**config.mk**
```make
export PLATFORM = ihp-sg13g2
export DESIGN_NAME = cmp_sort_ctrl_flat
export DESIGN_NICKNAME = d
export VERILOG_FILES = /design/src/rtl/cmp_sort_ctrl_if.sv /design/src/rtl/cmp_sort_ctrl.sv /design/src/flat_wrapper.sv
export SDC_FILE = /design/constraint.sdc
export NUM_CORES = 1
export LEC_CHECK = 0
export BUFFER_PORTS_ARGS = -buffer_cell sg13g2_buf_2
export CAP_MARGIN = 30
export CELL_PAD_IN_SITES_DETAIL_PLACEMENT = 1
export CELL_PAD_IN_SITES_GLOBAL_PLACEMENT = 2
export CORE_ASPECT_RATIO = 1.4
export CORE_MARGIN = 18
export CORE_UTILIZATION = 43
export DETAILED_ROUTE_END_ITERATION = 10
export PLACE_DENSITY_LB_ADDON = 0.1
export SYNTH_ARGS = -nofsm -noshare
export SYNTH_HDL_FRONTEND = slang
export SYNTH_HIERARCHICAL = 1
export SYNTH_SLANG_ARGS = --single-unit
```
**constraint.sdc**
```tcl
create_clock -name clk -period 7.2 [get_ports clk]
set_input_delay 0.72 -clock clk [delete_from_list [all_inputs] [get_ports clk]]
set_output_delay 0.72 -clock clk [all_outputs]
set_load 0.02 [all_outputs]
```
**src/rtl/cmp_sort_ctrl_if.sv**
```systemverilog
// cmp_sort_ctrl_if: input and output word streams of the sorting engine.
//   in_valid/in_data/in_ready    : unsorted words into the engine
//   out_valid/out_data/out_ready : sorted words out of the engine, smallest first
// Modports: master = stream source/sink outside the engine, slave = the engine.
interface cmp_sort_ctrl_if;
   logic        in_valid;
   logic [31:0] in_data;
   logic        in_ready;
   logic        out_valid;
   logic [31:0] out_data;
   logic        out_ready;

   modport master (
      output in_valid, in_data, out_ready,
      input  in_ready, out_valid, out_data
   );

   modport slave (
      input  in_valid, in_data, out_ready,
      output in_ready, out_valid, out_data
   );
endinterface

```
**src/rtl/cmp_sort_ctrl.sv**
```systemverilog
// checkbig: 32-bit unsigned magnitude comparator, q = a > b.
//   a, b : unsigned operands
//   q    : high when a is strictly greater than b
module checkbig (
   input  logic [31:0] a,
   input  logic [31:0] b,
   output logic        q
);
   assign q = a > b;
endmodule

// cmp_sort_ctrl: loads a frame of DEPTH words, bubble-sorts it in place (one compare per
// clock through a single shared checkbig), then streams it out in ascending order.
//   clk, rst    : clock, asynchronous active-high reset
//   sif         : input/output word streams (slave side)
//   busy        : high while sorting
//   sort_cycles : clocks spent in the most recent sort phase, saturating at 255
module cmp_sort_ctrl #(
   parameter int unsigned DEPTH = 8,
   parameter int unsigned CW    = 4
) (
   input  logic             clk,
   input  logic             rst,
   cmp_sort_ctrl_if.slave   sif,
   output logic             busy,
   output logic [7:0]       sort_cycles
);
   localparam int unsigned   AW      = $clog2(DEPTH);
   localparam logic [CW-1:0] One     = CW'(1);
   localparam logic [CW-1:0] LastIdx = CW'(DEPTH - 1);
   localparam logic [CW-1:0] LastJ0  = CW'(DEPTH - 2);

   typedef enum logic [1:0] {StLoad, StSort, StOut} state_e;

   state_e          state_q, state_d;
   logic [CW-1:0]   wr_q, wr_d;
   logic [CW-1:0]   rd_q, rd_d;
   logic [CW-1:0]   j_q, j_d;
   logic [CW-1:0]   pass_q, pass_d;
   logic            swapped_q, swapped_d;
   logic [7:0]      cyc_q, cyc_d;
   logic [31:0]     mem_q [DEPTH];
   logic [31:0]     mem_d [DEPTH];

   logic [CW-1:0]   j_nxt;
   logic [CW-1:0]   last_j;
   logic            gt;
   logic            swap_any;

   assign j_nxt  = j_q + One;
   assign last_j = LastJ0 - pass_q;

   checkbig u_checkbig (
      .a (mem_q[j_q[AW-1:0]]),
      .b (mem_q[j_nxt[AW-1:0]]),
      .q (gt)
   );

   // Swap seen anywhere in the current pass, including this clock's compare.
   assign swap_any = swapped_q | gt;

   always_comb begin
      state_d   = state_q;
      wr_d      = wr_q;
      rd_d      = rd_q;
      j_d       = j_q;
      pass_d    = pass_q;
      swapped_d = swapped_q;
      cyc_d     = cyc_q;
      mem_d     = mem_q;
      unique case (state_q)
         StLoad: begin
            if (sif.in_valid) begin
               mem_d[wr_q[AW-1:0]] = sif.in_data;
               if (wr_q == LastIdx) begin
                  state_d   = StSort;
                  wr_d      = '0;
                  j_d       = '0;
                  pass_d    = '0;
                  swapped_d = 1'b0;
                  cyc_d     = '0;
               end else begin
                  wr_d = wr_q + One;
               end
            end
         end
         StSort: begin
            if (gt) begin
               mem_d[j_q[AW-1:0]]   = mem_q[j_nxt[AW-1:0]];
               mem_d[j_nxt[AW-1:0]] = mem_q[j_q[AW-1:0]];
            end
            if (cyc_q != 8'hFF) begin
               cyc_d = cyc_q + 8'd1;
            end
            if (j_q == last_j) begin
               if (!swap_any || pass_q == LastJ0) begin
                  state_d = StOut;
                  rd_d    = '0;
               end else begin
                  pass_d    = pass_q + One;
                  j_d       = '0;
                  swapped_d = 1'b0;
               end
            end else begin
               j_d       = j_nxt;
               swapped_d = swap_any;
            end
         end
         StOut: begin
            if (sif.out_ready) begin
               if (rd_q == LastIdx) begin
                  state_d = StLoad;
                  rd_d    = '0;
                  wr_d    = '0;
               end else begin
                  rd_d = rd_q + One;
               end
            end
         end
         default: state_d = StLoad;
      endcase
   end

   always_ff @(posedge clk or posedge rst) begin
      if (rst) begin
         state_q   <= StLoad;
         wr_q      <= '0;
         rd_q      <= '0;
         j_q       <= '0;
         pass_q    <= '0;
         swapped_q <= 1'b0;
         cyc_q     <= '0;
         for (int i = 0; i < DEPTH; i++) begin
            mem_q[i] <= '0;
         end
      end else begin
         state_q   <= state_d;
         wr_q      <= wr_d;
         rd_q      <= rd_d;
         j_q       <= j_d;
         pass_q    <= pass_d;
         swapped_q <= swapped_d;
         cyc_q     <= cyc_d;
         mem_q     <= mem_d;
      end
   end

   assign sif.in_ready  = (state_q == StLoad);
   assign sif.out_valid = (state_q == StOut);
   assign sif.out_data  = (state_q == StOut) ? mem_q[rd_q[AW-1:0]] : '0;
   assign busy          = (state_q == StSort);
   assign sort_cycles   = cyc_q;
endmodule
```
**src/flat_wrapper.sv**
```systemverilog
// flat-port wrapper written by rule: the top's interface ports become plain ports
module cmp_sort_ctrl_flat 
#(
   parameter int unsigned DEPTH = 8,
   parameter int unsigned CW    = 4
)
  (clk, rst, busy, sort_cycles, sif_in_valid, sif_in_data, sif_out_ready, sif_in_ready, sif_out_valid, sif_out_data);
  cmp_sort_ctrl_if sif_i ();
  input  logic clk;
  input  logic rst;
  output logic busy;
  output logic [7:0] sort_cycles;
  input wire logic [$bits(sif_i.in_valid)-1:0] sif_in_valid;
  input wire logic [$bits(sif_i.in_data)-1:0] sif_in_data;
  input wire logic [$bits(sif_i.out_ready)-1:0] sif_out_ready;
  output wire logic [$bits(sif_i.in_ready)-1:0] sif_in_ready;
  output wire logic [$bits(sif_i.out_valid)-1:0] sif_out_valid;
  output wire logic [$bits(sif_i.out_data)-1:0] sif_out_data;
  assign sif_i.in_valid = sif_in_valid;
  assign sif_i.in_data = sif_in_data;
  assign sif_i.out_ready = sif_out_ready;
  assign sif_in_ready = sif_i.in_ready;
  assign sif_out_valid = sif_i.out_valid;
  assign sif_out_data = sif_i.out_data;
  cmp_sort_ctrl #(.DEPTH(DEPTH), .CW(CW)) u_core (.clk(clk), .rst(rst), .sif(sif_i), .busy(busy), .sort_cycles(sort_cycles));
endmodule
```
==> run summary <==
Synthesized instance count: 2669
Post-synthesis cell type count: 37
Global-route wire length before repair: 179 mm
Register bit total from synthesis: 283
Share of layout cells above drive strength 1: 0.0536
Drt first pass iters: 5
Final period util: 0.776
Die ar.: 120000 sq um
Maximum vdd drop: 8.16 mV
CTS Hold Buffers Added: 0
Remaining Overflow, GRT: 0
Initial antenna violation count: 0
Post-Syn Area: 41400 sq um
Core area: 94900 sq um
# Post-CTS Setup Buffers: 0
FF-to-FF path depth: 21
Area of the multi-input gates: 22800 sq um
R2R Setup Slk: 1610 ps
H-tree Lvls: 3
Setup crit start kind: flip-flop
Final Hold Vio Count: 0
Clock Latency Late Sink: 280 ps
Die W: 298 um
RSZ-0062 raised after global routing: no
Final core occ: 0.450
Max Fclk: 0.179 GHz
Initial Utilization: 0.436
Detailed-route wire length per cell: 46.7 um
CTS tree: done
Fin crit period: 5590 ps
DP HPWL: 94.3 mm
CP Capture Type: flip-flop
CTS sink cnt: 283
Clock transition at path regs: 30 ps
ANT cells: 0
Most used DFF post-synth: dfrbpq_1
Gpl congestion: 0.500
Root Buffer: buf_16
Fillers: 6440
Setup Skew: 9.25 ps
Syn Nets: 2705
Max-fanout violation count: 0
Largest net degree at the start of global routing: 9
Pwr per Cell Area: 244 nW/um^2
Ports: 79
Slew Limit Headroom: 0.641
Synthesis-to-layout area growth: 3.33%
Register area: 13900 sq um
Rows: 96
Syn_area_per_cell: 15.5 sq um
Setup TNS: 0 ps
CTS-repair resized insts: 0
Worst path required time: 7360 ps
Fin nets: 2680
Worst Max-Slew Pin Slew: 899 ps
Number of global-route vias before repair: 21100
Via count: 21000
GRT Total Usage: 0.132
Worst hold path type: reg2reg
Crit Path Category: reg2reg
Final ANT Viol Nets: 0
CTS buffer count: 45
Total Wirelength: 124 mm
Vias per cell: 7.91
Pleak: 3270 nW
Slew Limit Fails: 0
Clock Tree Buf Depth: 3
Seq/Total Area, Yosys: 0.335
Crit Path Max Fanout: 8
Final setup fails: 0
# Taps: 0
Yosys warns: 5
Outcome: completed
DRC Markers: 0
Chip Height: 403 um
CP Data Arrival Time: 5750 ps
I/O Buffers: 78
Hold Path Depth: 1
Max Cap Viol: 0
Initial DRC Count: 1482
-- layout make-up --
type | instances | area share
clock buffer | 50 | 0.0530
inverter | 99 | 0.0128
multi-input combinational | 1782 | 0.533
sequential | 283 | 0.324
timing repair buffer | 433 | 0.0769
-- where the power goes --
group / switching [mW] / internal [mW]
clock: 0.549 / 1.01
combinational: 3.05 / 2.36
sequential: 0.530 / 2.93
-- Yosys cell counts (2+ instances only) --
| cell type | instances | area share |
|---|---|---|
| buf_1 | 385 | 0.068 |
| o21ai_1 | 321 | 0.070 |
| dfrbpq_1 | 283 | 0.34 |
| nand2_1 | 272 | 0.048 |
| mux2_1 | 261 | 0.11 |
| a22oi_1 | 159 | 0.042 |
| mux4_1 | 128 | 0.12 |
| a21oi_1 | 121 | 0.027 |
| inv_1 | 97 | 0.013 |
| nor2_1 | 96 | 0.017 |
| buf_2 | 80 | 0.018 |
| nor3_1 | 79 | 0.017 |
| a221oi_1 | 73 | 0.026 |
| a21o_1 | 71 | 0.022 |
| nand2b_1 | 61 | 0.013 |
| and2_1 | 37 | 0.0081 |
| buf_4 | 34 | 0.012 |
| nand3_1 | 19 | 0.0042 |
| nor2b_1 | 18 | 0.0039 |
| xnor2_1 | 15 | 0.0053 |
| xor2_1 | 12 | 0.0042 |
| nor4_1 | 10 | 0.0026 |
| nand4_1 | 8 | 0.0021 |
| buf_8 | 5 | 0.0029 |
| nor2_2 | 4 | 0.0011 |
| or2_1 | 4 | 0.00088 |
| nor4_2 | 3 | 0.0016 |
| and3_1 | 2 | 0.00061 |
| nand3b_1 | 2 | 0.00061 |
| nor3_2 | 2 | 0.00079 |
-- critical path, cell delays in order, from the launching register on --
cell	delay [ps]
dfrbpq_1	240
nand2_1	190
xnor2_1	480
buf_1	390
buf_2	240
buf_1	260
mux4_1	260
xnor2_1	90
nand4_1	260
nor2_2	120
nand4_1	350
nor2_1	140
nor4_1	140
o21ai_1	390
nand2_1	120
a21oi_1	300
nand3_1	530
buf_1	260
buf_1	210
buf_1	240
nor3_1	160
a21o_1	90
-- logic make-up after synthesis --
| family | Yosys count | share of synthesized area |
|---|---|---|
| buffers and inverters | 604 | 0.114 |
| XOR/XNOR | 27 | 0.00947 |
| AO/OA/AOI/OAI | 745 | 0.186 |
| multiplexers | 389 | 0.232 |
| AND/OR/NAND/NOR | 621 | 0.123 |
| flip-flops | 283 | 0.335 |
-- cell usage in the layout (no fill, tap or decap), types with 15 or more instances in the layout --
master and n:
a21o_1 71, a21oi_1 121, a221oi_1 73, a22oi_1 159, and2_1 37, buf_1 353
buf_16 50, buf_2 80, dfrbpq_1 283, inv_1 97, mux2_1 261, mux4_1 128
nand2_1 272, nand2b_1 61, nand3_1 19, nor2_1 96, nor2b_1 18, nor3_1 79
o21ai_1 321, xnor2_1 15
-- worst paths after layout --
| kind | endpoint | startpoint |
|---|---|---|
| max | u_core/mem_q[102]$_DFFE_PP0P_ | u_core/j_q[1]$_DFFE_PP0P_ |
| min | u_core/rd_q[3]$_DFFE_PP0P_ | u_core/rd_q[3]$_DFFE_PP0P_ |
| max reg2reg | u_core/mem_q[102]$_DFFE_PP0P_ | u_core/j_q[1]$_DFFE_PP0P_ |
| min reg2reg | u_core/rd_q[3]$_DFFE_PP0P_ | u_core/rd_q[3]$_DFFE_PP0P_ |
| max in group asynchronous | u_core/wr_q[0]$_DFFE_PP0P_ | rst |
| min in group asynchronous | u_core/mem_q[18]$_DFFE_PP0P_ | rst |
-- flip-flops by register name, summed over array words and instances (netlist names) --
name	cells
u_core/swapped_q	1
u_core/pass_q	4
u_core/wr_q	4
u_core/state_q	2
u_core/j_q	4
u_core/rd_q	4
u_core/sort_cycles	8
u_core/mem_q	256
-- per-stage QoR --
stage / instance area (sq um) / power (mW) / std cells / worst slack (ps) / hold WS, ps
6_report: 42800 / 10.4 / 2647 / 1610 / 287
5_1_grt: 42800 / 11.0 / 2647 / 1180 / 309
4_1_cts: 42800 / 10.4 / 2647 / 1660 / 292
3_5_place_dp: 40500 / 8.80 / 2597 / 1700 / 283
3_3_place_gp: 40500 / 8.72 / 2597 / 1780 / 283
2_1_floorplan: 41400 / 7.42 / 2669 / 1500 / 264
-- per-layer routing --
metal | track usage | wire, um | part of all wire
Metal2 | 0.333 | 63300 | 0.51
Metal3 | 0.203 | 54100 | 0.44
Metal4 | 0.00719 | 6250 | 0.051
Metal5 | 0 | 87 | 0.00070
(Power assumes the default switching activity.)
